This design was run with modified .lib files in place of the original ASAP7 PDK's. Gate delays, capacitances and power were changed (see the excerpt below), so these are not the results of the original ASAP7. The PDK's .lef, .gds and wire RC files are unchanged.

**src/rtl/extract_sequencer_pkg.sv**
```systemverilog
// Shared types for the header extract sequencer: FSM states and offset-table entries.
package extract_sequencer_pkg;

  // Sequencer states: accept a header, issue one slot per cycle, drain the
  // extractor pipeline, then present the result vector.
  typedef enum logic [1:0] {
    ST_IDLE  = 2'd0,
    ST_ISSUE = 2'd1,
    ST_DRAIN = 2'd2,
    ST_OUT   = 2'd3
  } seq_state_t;

  // Widest byte offset an entry can hold; module offsets are zero-extended
  // into this field, so OFFSET_WIDTH must not exceed it.
  localparam int OFFSET_MAX_WIDTH = 16;

  // One offset-table entry: a valid flag plus the byte offset into the header.
  typedef struct packed {
    logic                        valid;
    logic [OFFSET_MAX_WIDTH-1:0] offset;
  } offset_entry_t;

  // True when the stored offset addresses a byte inside the header window.
  function automatic logic entry_in_range(input offset_entry_t e, input int candi_num);
    return e.offset < OFFSET_MAX_WIDTH'(candi_num);
  endfunction

endpackage

```
**src/rtl/extract_sequencer_field.sv**
```systemverilog
// Shared byte extractor: selects one EXTRACT_WIDTH field from the header
// window at a given offset, optionally registering the result.
module Extract_Field #(
  parameter int CANDI_NUM      = 128,
  parameter int OFFSET_WIDTH   = 7,
  parameter int EXTRACT_WIDTH  = 8,
  parameter int INSERT_ONE_CLK = 1
) (
  input  logic                                    i_clk,
  input  logic                                    i_rst,
  input  logic [CANDI_NUM-1:0][EXTRACT_WIDTH-1:0] i_data,
  input  logic [OFFSET_WIDTH:0]                   i_offset,
  output logic [EXTRACT_WIDTH-1:0]                o_field
);

  logic [EXTRACT_WIDTH-1:0] field_c;

  // Select the addressed byte; an invalid or out-of-window offset yields zero.
  always_comb begin
    field_c = '0;
    if (i_offset[OFFSET_WIDTH]) begin
      for (int k = 0; k < CANDI_NUM; k++) begin
        if (int'(i_offset[OFFSET_WIDTH-1:0]) == k) begin
          field_c = i_data[k];
        end
      end
    end
  end

  generate
    if (INSERT_ONE_CLK != 0) begin : g_reg
      // Register the selected byte so the mux tree gets a full cycle.
      always_ff @(posedge i_clk) begin
        if (i_rst) begin
          o_field <= '0;
        end else begin
          o_field <= field_c;
        end
      end
    end else begin : g_comb
      assign o_field = field_c;
    end
  endgenerate

endmodule

```
**src/rtl/extract_sequencer.sv**
```systemverilog
// Header extract sequencer: walks a per-profile offset table one slot per
// cycle through a single shared extractor and presents the collected fields.
module extract_sequencer
  import extract_sequencer_pkg::*;
#(
  parameter  int CANDI_NUM     = 128,
  parameter  int OFFSET_WIDTH  = 7,
  parameter  int EXTRACT_WIDTH = 8,
  parameter  int FIELD_NUM     = 8,
  parameter  int PROFILE_NUM   = 4,
  localparam int PROFILE_WIDTH = (PROFILE_NUM > 1) ? $clog2(PROFILE_NUM) : 1,
  localparam int IDX_WIDTH     = (FIELD_NUM > 1) ? $clog2(FIELD_NUM) : 1
) (
  input  logic                                    i_clk,
  input  logic                                    i_rst,
  input  logic                                    i_hdr_valid,
  output logic                                    o_hdr_ready,
  input  logic [CANDI_NUM-1:0][EXTRACT_WIDTH-1:0] i_hdr_data,
  input  logic [PROFILE_WIDTH-1:0]                i_hdr_profile,
  input  logic                                    i_cfg_wr,
  input  logic [PROFILE_WIDTH-1:0]                i_cfg_profile,
  input  logic [IDX_WIDTH-1:0]                    i_cfg_idx,
  input  logic [OFFSET_WIDTH:0]                   i_cfg_offset,
  output logic                                    o_fields_valid,
  input  logic                                    i_fields_ready,
  output logic [FIELD_NUM-1:0][EXTRACT_WIDTH-1:0] o_fields,
  output logic [FIELD_NUM-1:0]                    o_fields_mask,
  output logic [31:0]                             o_hdr_cnt
);

  seq_state_t state_q, state_d;

  offset_entry_t cfg_table [PROFILE_NUM][FIELD_NUM];
  offset_entry_t cur_entry;

  logic [CANDI_NUM-1:0][EXTRACT_WIDTH-1:0] hdr_data_q;
  logic [PROFILE_WIDTH-1:0]                profile_q;
  logic [IDX_WIDTH-1:0]                    idx_q;
  logic [IDX_WIDTH-1:0]                    slot_q;
  logic                                    capture_q;
  logic [FIELD_NUM-1:0][EXTRACT_WIDTH-1:0] fields_q;
  logic [FIELD_NUM-1:0]                    mask_q;
  logic [31:0]                             hdr_cnt_q;

  logic                     hdr_ready;
  logic                     hdr_accept;
  logic                     issue_en;
  logic                     out_accept;
  logic [OFFSET_WIDTH:0]    ext_offset;
  logic [EXTRACT_WIDTH-1:0] ext_field;

  assign hdr_ready = (state_q == ST_IDLE) && !i_rst;

  // The slot being issued this cycle; a table write in the same cycle is not
  // yet visible here, so the issued slot sees the old entry.
  assign cur_entry  = cfg_table[profile_q][idx_q];
  assign ext_offset = {cur_entry.valid && entry_in_range(cur_entry, CANDI_NUM),
                       cur_entry.offset[OFFSET_WIDTH-1:0]};

  Extract_Field #(
    .CANDI_NUM      (CANDI_NUM),
    .OFFSET_WIDTH   (OFFSET_WIDTH),
    .EXTRACT_WIDTH  (EXTRACT_WIDTH),
    .INSERT_ONE_CLK (1)
  ) u_extract (
    .i_clk    (i_clk),
    .i_rst    (i_rst),
    .i_data   (hdr_data_q),
    .i_offset (ext_offset),
    .o_field  (ext_field)
  );

  // Next-state logic and the per-cycle control strobes of the sequencer.
  always_comb begin
    state_d    = state_q;
    hdr_accept = 1'b0;
    issue_en   = 1'b0;
    out_accept = 1'b0;
    unique case (state_q)
      ST_IDLE: begin
        if (i_hdr_valid && hdr_ready) begin
          hdr_accept = 1'b1;
          state_d    = ST_ISSUE;
        end
      end
      ST_ISSUE: begin
        issue_en = 1'b1;
        if (idx_q == IDX_WIDTH'(FIELD_NUM - 1)) begin
          state_d = ST_DRAIN;
        end
      end
      ST_DRAIN: begin
        state_d = ST_OUT;
      end
      ST_OUT: begin
        if (i_fields_ready) begin
          out_accept = 1'b1;
          state_d    = ST_IDLE;
        end
      end
      default: begin
        state_d = ST_IDLE;
      end
    endcase
  end

  // FSM state register; reset abandons any header in flight.
  always_ff @(posedge i_clk) begin
    if (i_rst) begin
      state_q <= ST_IDLE;
    end else begin
      state_q <= state_d;
    end
  end

  // Offset table: cleared to all-invalid on reset, writable in any state.
  always_ff @(posedge i_clk) begin
    if (i_rst) begin
      for (int p = 0; p < PROFILE_NUM; p++) begin
        for (int f = 0; f < FIELD_NUM; f++) begin
          cfg_table[p][f] <= '0;
        end
      end
    end else if (i_cfg_wr) begin
      cfg_table[i_cfg_profile][i_cfg_idx] <= '{
        valid:  i_cfg_offset[OFFSET_WIDTH],
        offset: OFFSET_MAX_WIDTH'(i_cfg_offset[OFFSET_WIDTH-1:0])
      };
    end
  end

  // Header window capture; only a real handshake in IDLE updates it.
  always_ff @(posedge i_clk) begin
    if (i_rst) begin
      hdr_data_q <= '0;
    end else if (hdr_accept) begin
      hdr_data_q <= i_hdr_data;
    end
  end

  // Slot walk, result collection one cycle behind the issue, and delivery count.
  always_ff @(posedge i_clk) begin
    if (i_rst) begin
      profile_q <= '0;
      idx_q     <= '0;
      slot_q    <= '0;
      capture_q <= 1'b0;
      fields_q  <= '0;
      mask_q    <= '0;
      hdr_cnt_q <= '0;
    end else begin
      capture_q <= issue_en;
      slot_q    <= idx_q;
      if (hdr_accept) begin
        profile_q <= i_hdr_profile;
        idx_q     <= '0;
        fields_q  <= '0;
        mask_q    <= '0;
      end
      if (issue_en) begin
        idx_q         <= idx_q + IDX_WIDTH'(1);
        mask_q[idx_q] <= cur_entry.valid;
      end
      if (capture_q) begin
        fields_q[slot_q] <= ext_field;
      end
      if (out_accept) begin
        hdr_cnt_q <= hdr_cnt_q + 32'd1;
      end
    end
  end

  assign o_hdr_ready    = hdr_ready;
  assign o_fields_valid = (state_q == ST_OUT) && !i_rst;
  assign o_fields       = i_rst ? '0 : fields_q;
  assign o_fields_mask  = i_rst ? '0 : mask_q;
  assign o_hdr_cnt      = i_rst ? '0 : hdr_cnt_q;

endmodule

```
**config.mk**
```make
export PLATFORM = asap7
export DESIGN_NAME = extract_sequencer
export DESIGN_NICKNAME = d
export VERILOG_FILES = /design/src/rtl/extract_sequencer_pkg.sv /design/src/rtl/extract_sequencer_field.sv /design/src/rtl/extract_sequencer.sv
export SDC_FILE = /design/constraint.sdc
export NUM_CORES = 2
export LEC_CHECK = 0
export ABC_AREA = 1
export BC_NLDM_LIB_FILES = /design/modified/asap7sc7p5t_AO_RVT_FF_nldm_211120.lib /design/modified/asap7sc7p5t_INVBUF_RVT_FF_nldm_220122.lib /design/modified/asap7sc7p5t_OA_RVT_FF_nldm_211120.lib /design/modified/asap7sc7p5t_SIMPLE_RVT_FF_nldm_211120.lib /design/modified/asap7sc7p5t_SEQ_RVT_FF_nldm_220123.lib
export BUFFER_PORTS_ARGS = -buffer_cell BUFx4_ASAP7_75t_R
export CAP_MARGIN = 20
export CORE_AREA = 1 1 50.2 50.4
export CORNER = BC
export CTS_CLUSTER_DIAMETER = 30
export DETAILED_ROUTE_END_ITERATION = 6
export DIE_AREA = 0 0 51.2 51.4
export PLACE_DENSITY = 0.73
export SYNTH_ARGS = -nofsm -noshare
export SYNTH_HDL_FRONTEND = slang
export SYNTH_SLANG_ARGS = --single-unit
```
**constraint.sdc**
```tcl
# times in ps, capacitances in fF
create_clock -name i_clk -period 490 [get_ports i_clk]
set_input_delay 98 -clock i_clk [delete_from_list [all_inputs] [get_ports i_clk]]
set_output_delay 98 -clock i_clk [all_outputs]
set_load 10 [all_outputs]
```
**asap7_excerpts/config.mk**
```make
# From asap7/config.mk (excerpt)
# A value set with ?= is a default, which the design's own settings replace.
export DONT_USE_CELLS          = *x1p*_ASAP7* *xp*_ASAP7*
export DONT_USE_CELLS          += SDF* ICG*
export MIN_ROUTING_LAYER       ?= M2
export MIN_CLK_ROUTING_LAYER   ?= M4
export MAX_ROUTING_LAYER       ?= M7
```
**asap7_excerpts/tech.lef**
```lef
# From asap7/lef/asap7_tech_1x_201209.lef (excerpt)
LAYER M1
  TYPE ROUTING ;
  DIRECTION VERTICAL ;
  PITCH 0.036 ;
  WIDTH 0.018 ;
END M1
LAYER M2
  TYPE ROUTING ;
  DIRECTION HORIZONTAL ;
  WIDTH 0.018 ;
  PITCH 0.045 0.036 ;
END M2
LAYER M3
  TYPE ROUTING ;
  DIRECTION VERTICAL ;
  PITCH 0.036 ;
  WIDTH 0.018 ;
END M3
LAYER M4
  TYPE ROUTING ;
  DIRECTION HORIZONTAL ;
  PITCH 0.048 ;
  WIDTH 0.024 ;
END M4
LAYER M5
  TYPE ROUTING ;
  DIRECTION VERTICAL ;
  PITCH 0.048 ;
  WIDTH 0.024 ;
END M5
LAYER M6
  TYPE ROUTING ;
  DIRECTION HORIZONTAL ;
  PITCH 0.064 ;
  WIDTH 0.032 ;
END M6
LAYER M7
  TYPE ROUTING ;
  DIRECTION VERTICAL ;
  PITCH 0.064 ;
  WIDTH 0.032 ;
  TYPE ROUTING ;
  DIRECTION VERTICAL ;
END M7
# From asap7/lef/asap7sc7p5t_28_R_1x_220121a.lef (excerpt)
SITE asap7sc7p5t
  CLASS CORE ;
  SIZE 0.054 BY 0.270 ;
END asap7sc7p5t
```
**asap7_excerpts/setRC.tcl**
```tcl
# From asap7/setRC.tcl (excerpt)
# kohm/um and fF/um, for estimates until the routed wires are extracted.
set_layer_rc -layer M2 -resistance 4.62311E-02 -capacitance 1.84542E-01
set_layer_rc -layer M3 -resistance 3.63251E-02 -capacitance 1.53955E-01
set_layer_rc -layer M4 -resistance 2.03083E-02 -capacitance 1.89434E-01
set_layer_rc -layer M5 -resistance 1.93005E-02 -capacitance 1.71593E-01
set_layer_rc -layer M6 -resistance 1.18619E-02 -capacitance 1.76146E-01
set_layer_rc -layer M7 -resistance 1.25311E-02 -capacitance 1.47030E-01
set_wire_rc -signal -resistance 3.23151E-02 -capacitance 1.73323E-01
set_wire_rc -clock -resistance 5.13971E-02 -capacitance 1.44549E-01
```
**asap7_excerpts/modified/cells.lib**
```liberty
/* modified .lib (not the original values) */
/* An excerpt, not the whole library; the values are the modified ones that the flow read. It holds,
   for a selection of cell families, the type with the most total area after synthesis. Some cells
   of the worst setup path after synthesis are included. Some of that path's arcs have their delay
   table, with only the index points near the path's slews and loads. Further tables are examples,
   with their first few index points only. All files have the units and conditions of the first.
   Other cells, attributes and tables are omitted. */
/* /design/modified/asap7sc7p5t_AO_RVT_FF_nldm_211120.lib (modified) */
library (asap7sc7p5t_AO_RVT_FF_nldm_211120) {
  delay_model : table_lookup;
  capacitive_load_unit (1,ff);
  leakage_power_unit : "1pW";
  time_unit : "1ps";
  voltage_unit : "1V";
  nom_voltage : 0.77;
  lu_table_template (delay_template_7x7_x1) {
    variable_1 : input_net_transition;
    variable_2 : total_output_net_capacitance;
  }
  power_lut_template (power_template_7x7_x1) {
    variable_1 : input_transition_time;
    variable_2 : total_output_net_capacitance;
  }
  cell (AO21x1_ASAP7_75t_R) {
    area : 0.08748;
    leakage_power () {
      value : 123.843;
    }
    pin (Y) {
      direction : output;
      function : "(A1 * A2) + (B)";
      max_capacitance : 46.08;
      timing () {
        related_pin : "A1";
        timing_sense : positive_unate;
        timing_type : combinational;
        cell_rise (delay_template_7x7_x1) {
          index_1 ("5, 10, 20");
          index_2 ("0.72, 1.44, 2.88");
          values ( \
            "15.751, 18.6568, 23.8614", \
            "16.8726, 19.783, 24.9807", \
            "18.7295, 21.6932, 26.9462" \
          );
        }
      }
      internal_power () {
        related_pin : "B";
        when : "(!A1 * !A2)";
        rise_power (power_template_7x7_x1) {
          index_1 ("5, 10");
          index_2 ("0.72, 1.44, 2.88");
          values ( \
            "0.109615, 0.114772, 0.119244", \
            "0.104352, 0.108596, 0.113224" \
          );
        }
      }
    }
    pin (A1) {
      direction : input;
      capacitance : 0.496006;
    }
    pin (A2) {
      direction : input;
      capacitance : 0.507338;
    }
    pin (B) {
      direction : input;
      capacitance : 0.50757;
    }
  }
}
/* /design/modified/asap7sc7p5t_INVBUF_RVT_FF_nldm_220122.lib (modified) */
library (asap7sc7p5t_INVBUF_RVT_FF_nldm_211120) {
  lu_table_template (delay_template_7x7_x1) {
    variable_1 : input_net_transition;
    variable_2 : total_output_net_capacitance;
  }
  cell (BUFx2_ASAP7_75t_R) {
    area : 0.0729;
    leakage_power () {
      value : 132.207;
    }
    pin (Y) {
      direction : output;
      function : "A";
      max_capacitance : 92.16;
    }
    pin (A) {
      direction : input;
      capacitance : 0.438552;
    }
  }
  cell (BUFx3_ASAP7_75t_R) {
    area : 0.08748;
    pin (Y) {
      direction : output;
      function : "A";
      max_capacitance : 92.16;
      timing () {
        related_pin : "A";
        timing_sense : positive_unate;
        timing_type : combinational;
        cell_rise (delay_template_7x7_x1) {
          index_1 ("10, 20, 40");
          index_2 ("5.76, 11.52");
          values ( \
            "17.3111, 22.5121", \
            "19.9865, 25.1453", \
            "23.5793, 28.8286" \
          );
        }
      }
    }
    pin (A) {
      direction : input;
      capacitance : 0.52707;
    }
  }
  cell (INVx1_ASAP7_75t_R) {
    area : 0.04374;
    leakage_power () {
      value : 44.6842;
    }
    pin (Y) {
      direction : output;
      function : "!A";
      max_capacitance : 46.08;
    }
    pin (A) {
      direction : input;
      capacitance : 0.526461;
    }
  }
  cell (INVx3_ASAP7_75t_R) {
    area : 0.0729;
    pin (Y) {
      direction : output;
      function : "!A";
      max_capacitance : 92.16;
      timing () {
        related_pin : "A";
        timing_sense : negative_unate;
        timing_type : combinational;
        cell_rise (delay_template_7x7_x1) {
          index_1 ("5, 10, 20");
          index_2 ("2.88, 5.76, 11.52");
          values ( \
            "6.72477, 9.80431, 15.9011", \
            "8.62025, 11.8445, 18.0321", \
            "11.2702, 15.4996, 22.0602" \
          );
        }
      }
    }
    pin (A) {
      direction : input;
      capacitance : 1.50878;
    }
  }
}
/* /design/modified/asap7sc7p5t_OA_RVT_FF_nldm_211120.lib (modified) */
library (asap7sc7p5t_OA_RVT_FF_nldm_211120) {
  lu_table_template (delay_template_7x7_x1) {
    variable_1 : input_net_transition;
    variable_2 : total_output_net_capacitance;
  }
  cell (OA211x2_ASAP7_75t_R) {
    area : 0.11664;
    leakage_power () {
      value : 139.535;
    }
    pin (Y) {
      direction : output;
      function : "(A1 * B * C) + (A2 * B * C)";
      max_capacitance : 92.16;
      timing () {
        related_pin : "A1";
        timing_sense : positive_unate;
        timing_type : combinational;
        cell_rise (delay_template_7x7_x1) {
          index_1 ("5, 10");
          index_2 ("1.44, 2.88");
          values ( \
            "31.5552, 36.2569", \
            "33.8693, 38.415" \
          );
        }
      }
    }
    pin (A1) {
      direction : input;
      capacitance : 0.530343;
    }
    pin (A2) {
      direction : input;
      capacitance : 0.559011;
    }
    pin (B) {
      direction : input;
      capacitance : 0.428277;
    }
    pin (C) {
      direction : input;
      capacitance : 0.438316;
    }
  }
}
/* /design/modified/asap7sc7p5t_SIMPLE_RVT_FF_nldm_211120.lib (modified) */
library (asap7sc7p5t_SIMPLE_RVT_FF_nldm_250407) {
  lu_table_template (delay_template_7x7) {
    variable_1 : input_net_transition;
    variable_2 : total_output_net_capacitance;
  }
  power_lut_template (power_template_7x7) {
    variable_1 : input_transition_time;
    variable_2 : total_output_net_capacitance;
  }
  cell (AND3x1_ASAP7_75t_R) {
    area : 0.08748;
    cell_leakage_power : 71.5754;
    leakage_power () {
      value : 71.5754;
    }
    pin (Y) {
      direction : output;
      function : "(A * B * C)";
      max_capacitance : 46.08;
      timing () {
        related_pin : "A";
        timing_sense : positive_unate;
        timing_type : combinational;
        cell_rise (delay_template_7x7) {
          index_1 ("5, 10, 20");
          index_2 ("0.72, 1.44, 2.88");
          values ( \
            "14.7516, 17.1492, 21.2431", \
            "15.9277, 18.3119, 22.3994", \
            "18.2589, 20.6556, 24.756" \
          );
        }
      }
      internal_power () {
        related_pin : "C";
        rise_power (power_template_7x7) {
          index_1 ("5, 10");
          index_2 ("0.72, 1.44, 2.88");
          values ( \
            "0.387474, 0.397996, 0.410694", \
            "0.376048, 0.386457, 0.399195" \
          );
        }
      }
    }
    pin (A) {
      direction : input;
      capacitance : 0.672922;
    }
    pin (B) {
      direction : input;
      capacitance : 0.63082;
    }
    pin (C) {
      direction : input;
      capacitance : 0.66478;
    }
  }
  cell (NAND2x1_ASAP7_75t_R) {
    area : 0.08748;
    cell_leakage_power : 92.739;
    leakage_power () {
      value : 92.739;
    }
    pin (Y) {
      direction : output;
      function : "(!A) + (!B)";
      max_capacitance : 46.08;
      timing () {
        related_pin : "B";
        timing_sense : negative_unate;
        timing_type : combinational;
        cell_fall (delay_template_7x7) {
          index_1 ("10, 20");
          index_2 ("0.72, 1.44, 2.88");
          values ( \
            "5.59314, 7.24216, 9.95976", \
            "6.77382, 8.9628, 12.4414" \
          );
        }
      }
    }
    pin (A) {
      direction : input;
      capacitance : 1.02503;
    }
    pin (B) {
      direction : input;
      capacitance : 1.02652;
    }
  }
  cell (NOR2x1_ASAP7_75t_R) {
    area : 0.08748;
    cell_leakage_power : 85.7823;
    leakage_power () {
      value : 85.7823;
    }
    pin (Y) {
      direction : output;
      function : "(!A * !B)";
      max_capacitance : 46.08;
      timing () {
        related_pin : "B";
        timing_sense : negative_unate;
        timing_type : combinational;
        cell_rise (delay_template_7x7) {
          index_1 ("10, 20, 40");
          index_2 ("0.72, 1.44");
          values ( \
            "6.32164, 8.10989", \
            "7.84213, 10.2362", \
            "9.87916, 12.991" \
          );
        }
      }
    }
    pin (A) {
      direction : input;
      capacitance : 0.893341;
    }
    pin (B) {
      direction : input;
      capacitance : 0.905436;
    }
  }
  cell (OR4x1_ASAP7_75t_R) {
    area : 0.10206;
    cell_leakage_power : 89.46;
    leakage_power () {
      value : 89.46;
    }
    pin (Y) {
      direction : output;
      function : "(A) + (B) + (C) + (D)";
      max_capacitance : 46.08;
      timing () {
        related_pin : "A";
        timing_sense : positive_unate;
        timing_type : combinational;
        cell_rise (delay_template_7x7) {
          index_1 ("5, 10, 20");
          index_2 ("0.72, 1.44");
          values ( \
            "10.5726, 12.7555", \
            "12.0832, 14.2688", \
            "14.1655, 16.3947" \
          );
        }
      }
    }
    pin (A) {
      direction : input;
      capacitance : 0.65693;
    }
    pin (B) {
      direction : input;
      capacitance : 0.613645;
    }
    pin (C) {
      direction : input;
      capacitance : 0.612334;
    }
    pin (D) {
      direction : input;
      capacitance : 0.630443;
    }
  }
}
/* /design/modified/asap7sc7p5t_SEQ_RVT_FF_nldm_220123.lib (modified) */
library (asap7sc7p5t_SEQ_RVT_FF_nldm_220123) {
  lu_table_template (delay_template_7x7) {
    variable_1 : input_net_transition;
    variable_2 : total_output_net_capacitance;
  }
  power_lut_template (passive_power_template_7x1) {
    variable_1 : input_transition_time;
  }
  cell (DFFHQNx1_ASAP7_75t_R) {
    area : 0.2916;
    leakage_power () {
      value : 223.033;
    }
    pin (QN) {
      direction : output;
      function : "IQN";
      max_capacitance : 46.08;
      timing () {
        related_pin : "CLK";
        timing_sense : non_unate;
        timing_type : rising_edge;
        cell_fall (delay_template_7x7) {
          index_1 ("5, 10");
          index_2 ("0.72, 1.44");
          values ( \
            "48.3315, 53.6835", \
            "50.619, 55.9757" \
          );
        }
      }
    }
    pin (CLK) {
      direction : input;
      capacitance : 0.412388;
      internal_power () {
        when : "(!D * !QN)";
        fall_power (passive_power_template_7x1) {
          index_1 ("5, 10");
          values ( \
            "0.875926, 0.868855" \
          );
        }
      }
    }
    pin (D) {
      direction : input;
      capacitance : 0.490866;
    }
    ff (IQN,IQNN) {
      clocked_on : "CLK";
      next_state : "!D";
    }
  }
}
```
Results with the modified .lib:
# Word level (Yosys, flattened, before mapping)
# Memory sizes are Yosys's and may differ from the RTL's. A register that Yosys moved wholly into a read port is not among the register bits.
# Index checks and enable logic that the tools add are counted.
dict set report totals {
  regBits 1147
  ramBits 256
  inputBits 1044
  out_inout_bits 106
  wordCells 475
  n_memories 1
}
dict set report op_classes {
  n_addsub 2
  magnitude_cmp 8
  n_eq_ne 134
  n_mux 169
  n_bitwise 3
  n_reduce_logical 14
}
# name words width read_ports rd_clocked_by_memory_dff write_ports line
set mem_list {}
lappend mem_list {cfg_table 4 64 1 1 4 extract_sequencer.sv:33} ;# offset_entry_t cfg_table [PROFILE_NUM][FIELD_NUM];
# operator count
set op_table {}
lappend op_table {{2-to-1 mux 8 bit} 133}
lappend op_table {{equality test 7 bit, second input constant} 64}
lappend op_table {{2-to-1 mux 64 bit} 6}
lappend op_table {{equality test 7 x 6 -> 1 bit, second input constant} 32}
lappend op_table {{2-to-1 mux 136 bit} 1}
lappend op_table {{equality test 7 x 5 -> 1 bit, second input constant} 16}
lappend op_table {{bitwise mux 64 bit} 1}
lappend op_table {{OR reduction 64 bit} 1}
lappend op_table {{equality test 7 x 4 -> 1 bit, second input constant} 8}
lappend op_table {{binary-select mux 17 bit (select 3 bit)} 1}
lappend op_table {{demux 17 bit (select 3 bit)} 1}
lappend op_table {{2-to-1 mux 17 bit} 3}
lappend op_table {{adder 32 x 1 -> 32 bit, second input constant} 1}
lappend op_table {{2-to-1 mux 32 bit} 1}
lappend op_table {{equality test 7 x 3 -> 1 bit, second input constant} 4}
lappend op_table {{demux 8 bit (select 3 bit)} 1}
lappend op_table {{less-than comparator 16 x 8 -> 1 bit, second input constant} 1}
lappend op_table {{equality test 7 x 2 -> 1 bit, second input constant} 2}
lappend op_table {{2-to-1 mux 2 bit} 6}
lappend op_table {{2-to-1 mux 1 bit} 10}
lappend op_table {{bitwise mux 8 bit} 1}
lappend op_table {{>= comparator 4 bit, second input constant} 2}
lappend op_table {{less-than comparator 3 x 4 -> 1 bit, second input constant} 2}
lappend op_table {{inverter 3 -> 4 bit} 2}
lappend op_table {{20 further kinds} 30}

# Logic depth before layout (Yosys ltp)
dict set report logic_depth {
  ltp_word 133
  ltp_mapped 35
  ltp_nobuf 32
}

# Cells and area by module
# A second synthesis with hierarchy kept.
dict set report unflattened {
  cells_unflattened 7956
  hier_area_um2 972.413
}
# module n_inst cells_per_inst area_per_inst_um2 seq_area_each_um2
set modules_own_cells {}
lappend modules_own_cells {extract_sequencer 1 6618 831.424 407.365}
lappend modules_own_cells {Extract_Field 1 1338 140.989 2.333}

# Worst setup path after synthesis
# Ideal clock, no wire load.
dict set report synth_timing {
  path_type {reg2reg}
  startpoint {register (tool-made name)}
  endpoint {register u_extract.o_field[2]}
  setup_ps 23.1
  arrival_ps 386.2
  required_time_ps 466.9
  setup_slack_ps 80.7
  path_stages_with_launch 34
  n_path_buf 4
  period_less_slack_ps 409.3
  path_cell_list {DFFHQNx1 BUFx6f INVx3 BUFx6f BUFx3 NAND2x1 NAND3x1 NAND2x1 NAND2x1 NAND2x1 NOR2x1 NOR2x1 NOR2x1 NAND2x1 BUFx3 NOR2x1 NAND2x1 NAND2x1 NOR3x1 NAND2x1 NOR2x1 NAND2x1 NOR3x1 NOR2x1 NOR3x1 NOR2x1 NOR3x1 NOR2x1 NOR3x1 NAND3x1 NOR3x1 NAND3x1 NOR3x1 NOR2x1}
}
# item line
set synth_rtl {}
lappend synth_rtl {{to (signal assigned)} extract_sequencer_field.sv:37} ;# o_field <= field_c;
lappend synth_rtl {{to (decl)} extract_sequencer_field.sv:13} ;# output logic [EXTRACT_WIDTH-1:0] o_field

# Cells and area after synthesis, for the excerpt's cell types
# lib_cell count total_area_um2
set synth_cells_by_type {}
lappend synth_cells_by_type {DFFHQNx1 1405 409.698}
lappend synth_cells_by_type {AND3x1 1105 96.665}
lappend synth_cells_by_type {AO21x1 1075 94.041}
lappend synth_cells_by_type {INVx1 1416 61.936}
lappend synth_cells_by_type {NOR2x1 621 54.325}
lappend synth_cells_by_type {BUFx2 744 54.238}
lappend synth_cells_by_type {NAND2x1 597 52.226}
lappend synth_cells_by_type {OA211x2 66 7.698}
lappend synth_cells_by_type {OR4x1 48 4.899}
lappend synth_cells_by_type {BUFx3 30 2.624}
lappend synth_cells_by_type {INVx3 3 0.219}
lappend synth_cells_by_type {{types not in the excerpt (23)} 1180 146.835}
lappend synth_cells_by_type {total 8290 985.404}

# Slew, load and delay along the worst setup path after synthesis
# Ideal clock, no wire load.
dict set report synth_launch {
  path_type {reg2reg}
  launch_clock_arrival_ps 0.0
}
# lib_cell arc edge_in_out input_slew_ps fanout load_cap_fF cell_delay_ps
set synth_path_arcs {}
lappend synth_path_arcs {DFFHQNx1 {CLK -> QN} {rise -> fall} 0.0 1 1.01 48.2}
lappend synth_path_arcs {BUFx6f {A -> Y} {fall -> fall} 22.0 8 5.99 18.3}
lappend synth_path_arcs {INVx3 {A -> Y} {fall -> rise} 8.7 6 4.86 10.3}
lappend synth_path_arcs {BUFx6f {A -> Y} {rise -> rise} 14.2 10 9.51 17.1}
lappend synth_path_arcs {BUFx3 {A -> Y} {rise -> rise} 12.8 10 7.21 19.4}
lappend synth_path_arcs {NAND2x1 {B -> Y} {rise -> fall} 17.2 1 1.35 8.2}
lappend synth_path_arcs {NAND3x1 {A -> Y} {fall -> rise} 10.6 1 1.02 8.8}
lappend synth_path_arcs {NAND2x1 {B -> Y} {rise -> fall} 14.8 2 1.90 9.0}
lappend synth_path_arcs {NAND2x1 {B -> Y} {fall -> rise} 12.0 1 1.02 8.3}
lappend synth_path_arcs {NAND2x1 {B -> Y} {rise -> fall} 12.2 1 0.89 6.3}
lappend synth_path_arcs {NOR2x1 {A -> Y} {fall -> rise} 8.6 1 0.86 7.0}
lappend synth_path_arcs {NOR2x1 {A -> Y} {rise -> fall} 7.8 2 2.72 10.9}
lappend synth_path_arcs {{(+10 left out)} - - - - - -}
lappend synth_path_arcs {NOR3x1 {A -> Y} {rise -> fall} 11.3 1 0.90 7.6}
lappend synth_path_arcs {NOR2x1 {B -> Y} {fall -> rise} 11.6 1 1.18 7.8}
lappend synth_path_arcs {NOR3x1 {A -> Y} {rise -> fall} 10.1 1 0.90 7.4}
lappend synth_path_arcs {NOR2x1 {B -> Y} {fall -> rise} 11.9 1 1.18 7.8}
lappend synth_path_arcs {NOR3x1 {A -> Y} {rise -> fall} 10.1 1 0.90 7.4}
lappend synth_path_arcs {NOR2x1 {B -> Y} {fall -> rise} 11.7 1 1.18 7.8}
lappend synth_path_arcs {NOR3x1 {A -> Y} {rise -> fall} 10.1 1 1.35 8.4}
lappend synth_path_arcs {NAND3x1 {A -> Y} {fall -> rise} 13.2 1 1.18 9.9}
lappend synth_path_arcs {NOR3x1 {A -> Y} {rise -> fall} 15.8 1 1.35 9.6}
lappend synth_path_arcs {NAND3x1 {A -> Y} {fall -> rise} 13.2 1 1.18 9.9}
lappend synth_path_arcs {NOR3x1 {A -> Y} {rise -> fall} 16.0 1 0.90 8.4}
lappend synth_path_arcs {NOR2x1 {B -> Y} {fall -> rise} 12.5 1 0.49 6.1}
dict set report synth_path_end {
  arrival_ps 386.2
  required_time_ps 466.9
  setup_slack_ps 80.7
}

Results with the modified .lib:
==> flow_summary.toml <==
[grt]
global_route_wire_length_before_repair_um = 50300
grt_remaining_overflow = 0
top_usage_layer = "M2"
grt.m4_usage_pct = 8.88
gr-usage-m2_pct = 34.4
grt_use_total_pct = 16.4
grt_start_max_net_pins = 183
first_global_vias = 70400
global_route.usage.m3_pct = 30.7

[worst_setup_path]
cp_slowest_cell = "DFFHQNx3_ASAP7_75t_R"
critical_path_most_common_cell = "NAND2x1_ASAP7_75t_R"
crit_fanout = 26
crit_required_ps = 550
setup.worst_path.start_class = "register"
path_buf_inv = 5
crit_path_max_incr_delay_ps = 71
setup.worst_path.class = "register to register"
worst_r2r_path_depth = 28
rr_endpoint = "u_extract.o_field[6]"
worstSetupEndpointType = "register"
worst-endpoint-arrival_ps = 547
setup.worst_path.end = "u_extract.o_field[6]"
crit_family = "simple AND/OR/NAND/NOR gates"
worstSetupPathDepth = 28
timing.reg2reg.setup_slack_ps = 3

[run_status]
failing_checks = "max-slew violations"
outcome = "finished with violations"

[route]
remaining_drc_errors = 0
vias_per_cell = 8.57
wl_um = 37700
antenna_left = 0
wl_per_cell_um = 3.89
drtIter0Drc = 2548
drt-pass1-iter-count = 6
detailroute.via_count = 82900

[placement]
place_congestion = 0.701
number_of_i_o_port_buffers = 1149
detailed_place_hpwl_um = 29900

[synthesis]
synth.ff_latch_count = 1405
synthMostInstantiatedCell = "INVx1_ASAP7_75t_R"
post_synth_instance_area_sq_um = 985
synthDominantAreaCellType = "DFFHQNx1_ASAP7_75t_R"
synth.avg_cell_area_sq_um = 0.119
most_used_flip_flop_cell_after_synthesis = "DFFHQNx1_ASAP7_75t_R"
ys_seq_area_share_pct = 41.6
synth_commonest_cells = "INVx1_ASAP7_75t_R, DFFHQNx1_ASAP7_75t_R, AND3x1_ASAP7_75t_R"
synth.net_count = 9334
synth_top_area_share_pct = 41.6
yosysUniqueCellTypes = 34
syn_inst = 8290
cell_types_with_the_largest_area_share_after_synthesis = "DFFHQNx1_ASAP7_75t_R, AND3x1_ASAP7_75t_R, AO21x1_ASAP7_75t_R, INVx1_ASAP7_75t_R, NOR2x1_ASAP7_75t_R"
synth-async-reset-ratio_pct = 0
ys_warn_count = 1

[job]
max_cap_violations = 0

[die]
die_width_um = 51.2
die_area_sq_um = 2630
std_cell_rows = 182
boundaryPins = 1150
floorplan.die.height_um = 51.4
core-area_sq_um = 2410
initial_utilization_pct = 40.8

[power_and_ir_drop]
power.switching_uw = 2450
cellInternalPower_uw = 10200
power_frac_seq_pct = 45.3
pwr_density_cell_nw_per_um2 = 11000
power.clock.fraction_pct = 39.7
post-layout-total-power_uw = 12600
swShare_pct = 19.4
power.leakage_uw = 1.13
worst_ir_drop_vdd_mv = 5.46
combinational_share_of_power_pct = 15.0

[timing]
fin_skew_ps = 11.8
highest_clock_rate_mhz = 2050
finalSetupViolCount = 0
final-hold-violation-count = 0
rsz0062_at_grt = "true"
tightestPinTransition_ps = 323
slew_violations = 19
post_route_setup_tns_ps = 0
min_period_ps = 487
relSlewSlack_pct = -0.889
period_utilization_post_route_pct = 99.3

[clocking]
cts_sinks = 1405
worst_setup_hold_path_clk_slew_ps = 14
cts.root.buffer_cell = "BUFx16f_ASAP7_75t_R"
cts_htree_levels = 3
insertion_delay_ps = 76
cts_inserted_buffers = 83
cts_buffer_depth = 3
cts_tree = "done"
post_cts_hold_buffer_count = 0

[final_layout]
fraction_of_final_layout_cells_with_drive_strength_greater_than_1_pct = 22.9
nNetsFinal = 10200
flow.area_growth_from_synthesis_pct = 16.5
insertedDiodeCount = 0

[worst_hold_path]
worstHoldPathType = "input pin to register"
cell type report:
class / instances / area [sq um]
Sequential cell: 1405 / 410
Multi-Input combinational cell: 4661 / 454
Clock buffer: 107 / 38.0
Clock inverter: 43 / 6.66
Tap cell: 456 / 13.3
Fill cell: 11700 / 1270
Inverter: 1426 / 62.7
Timing Repair Buffer: 1579 / 164
logic make-up (layout without fill, tap and decap cells):
group / count (synthesis) / after routing / synth area share (%)
AO/OA/AOI/OAI: 1833 / 1833 / 19.2
buffers and inverters: 2224 / 3155 / 12.4
flip-flops: 1405 / 1405 / 41.6
AND/OR/NAND/NOR: 2828 / 2828 / 26.7
through the flow:
| step | worst slack [ps] | hold slack, ps | util, % | cell area, sq um | cells |
|---|---|---|---|---|---|
| 6_report | 3.38 | 33.5 | 47.6 | 1150 | 9677 |
| 5_1_grt | -3.53 | 27.5 | 47.6 | 1150 | 9677 |
| 4_1_cts | 2.20 | 19.3 | 47.3 | 1140 | 9636 |
| 3_5_place_dp | -4.17 | 57.8 | 45.4 | 1100 | 9486 |
| 3_3_place_gp | -1.81 | 57.1 | 45.4 | 1100 | 9486 |
| 2_1_floorplan | 80.7 | 55.1 | - | 985 | 8290 |
routing by layer:
metal | wire length, um | part of all wire [%] | vias up
M3 | 16600 | 44 | 8942
M7 | 13 | 0.034 | -
M5 | 2610 | 6.9 | 65
M2 | 11200 | 30 | 43700
M1 | - | - | 28800
M6 | 59 | 0.16 | 8
M4 | 7180 | 19 | 1349
power groups by stage:
stage	Sequential, uW	Combinational [uW]	Clock, uW
6_report	5710	1890	5010
2_1_floorplan	5850	1130	0
4_1_cts	5710	1810	4980
5_1_grt	5710	1930	5110
3_5_place_dp	5860	1810	0
3_3_place_gp	5860	1800	0
worst min path at each step:
stage / to / slack, ps / from / cells past startpoint
final: hdr_data_q[191] / 33 / i_hdr_data[191] / 2
after global routing: hdr_data_q[4] / 27 / i_hdr_data[4] / 2
after CTS: hdr_data_q[201] / 19 / i_hdr_data[201] / 2
after detailed placement: hdr_cnt_q[15] / 58 / hdr_cnt_q[15] / 1
after global placement: hdr_cnt_q[15] / 57 / hdr_cnt_q[15] / 1
after floorplan: hdr_cnt_q[15] / 55 / hdr_cnt_q[15] / 1
timing repair:
item                                    in CTS  in global routing
gates resized for setup                      0                 42
endpoints found under the setup margin       0                  8
setup buffers                                0                 36
layout by cell type, fill, tap and decap left out, types with 6 or more instances in the layout:
cell type,instances
BUFx3_ASAP7_75t_R,295
BUFx12f_ASAP7_75t_R,6
INVx1_ASAP7_75t_R,1411
BUFx24_ASAP7_75t_R,75
BUFx6f_ASAP7_75t_R,117
AND2x2_ASAP7_75t_R,165
AOI21x1_ASAP7_75t_R,58
OA21x2_ASAP7_75t_R,56
AO221x1_ASAP7_75t_R,52
NOR2x2_ASAP7_75t_R,43
AO22x1_ASAP7_75t_R,82
AO32x1_ASAP7_75t_R,285
OR5x1_ASAP7_75t_R,10
AND3x1_ASAP7_75t_R,1105
AND4x1_ASAP7_75t_R,46
OAI21x1_ASAP7_75t_R,66
AOI221x1_ASAP7_75t_R,44
BUFx4_ASAP7_75t_R,1149
BUFx16f_ASAP7_75t_R,11
AO21x1_ASAP7_75t_R,1075
BUFx2_ASAP7_75t_R,10
AND5x1_ASAP7_75t_R,42
OA211x2_ASAP7_75t_R,66
NAND2x1_ASAP7_75t_R,593
OR4x1_ASAP7_75t_R,48
NOR2x1_ASAP7_75t_R,608
NAND3x1_ASAP7_75t_R,45
INVx3_ASAP7_75t_R,16
NOR3x1_ASAP7_75t_R,91
NAND2x2_ASAP7_75t_R,30
INVx2_ASAP7_75t_R,20
AOI22x1_ASAP7_75t_R,47
DFFHQNx1_ASAP7_75t_R,1403
BUFx4f_ASAP7_75t_R,21
sequential cells by signal (all words and copies together), names as in the netlist, 2 cells and up, named ones only:
| name | cells |
|---|---|
| hdr_data_q | 1024 |
| profile_q | 2 |
| mask_q | 8 |
| u_extract.o_field | 8 |
| hdr_cnt_q | 32 |
| state_q | 2 |
| cfg_table | 256 |
| slot_q | 3 |
| fields_q | 64 |
| idx_q | 3 |
(Power assumes the default switching activity.)
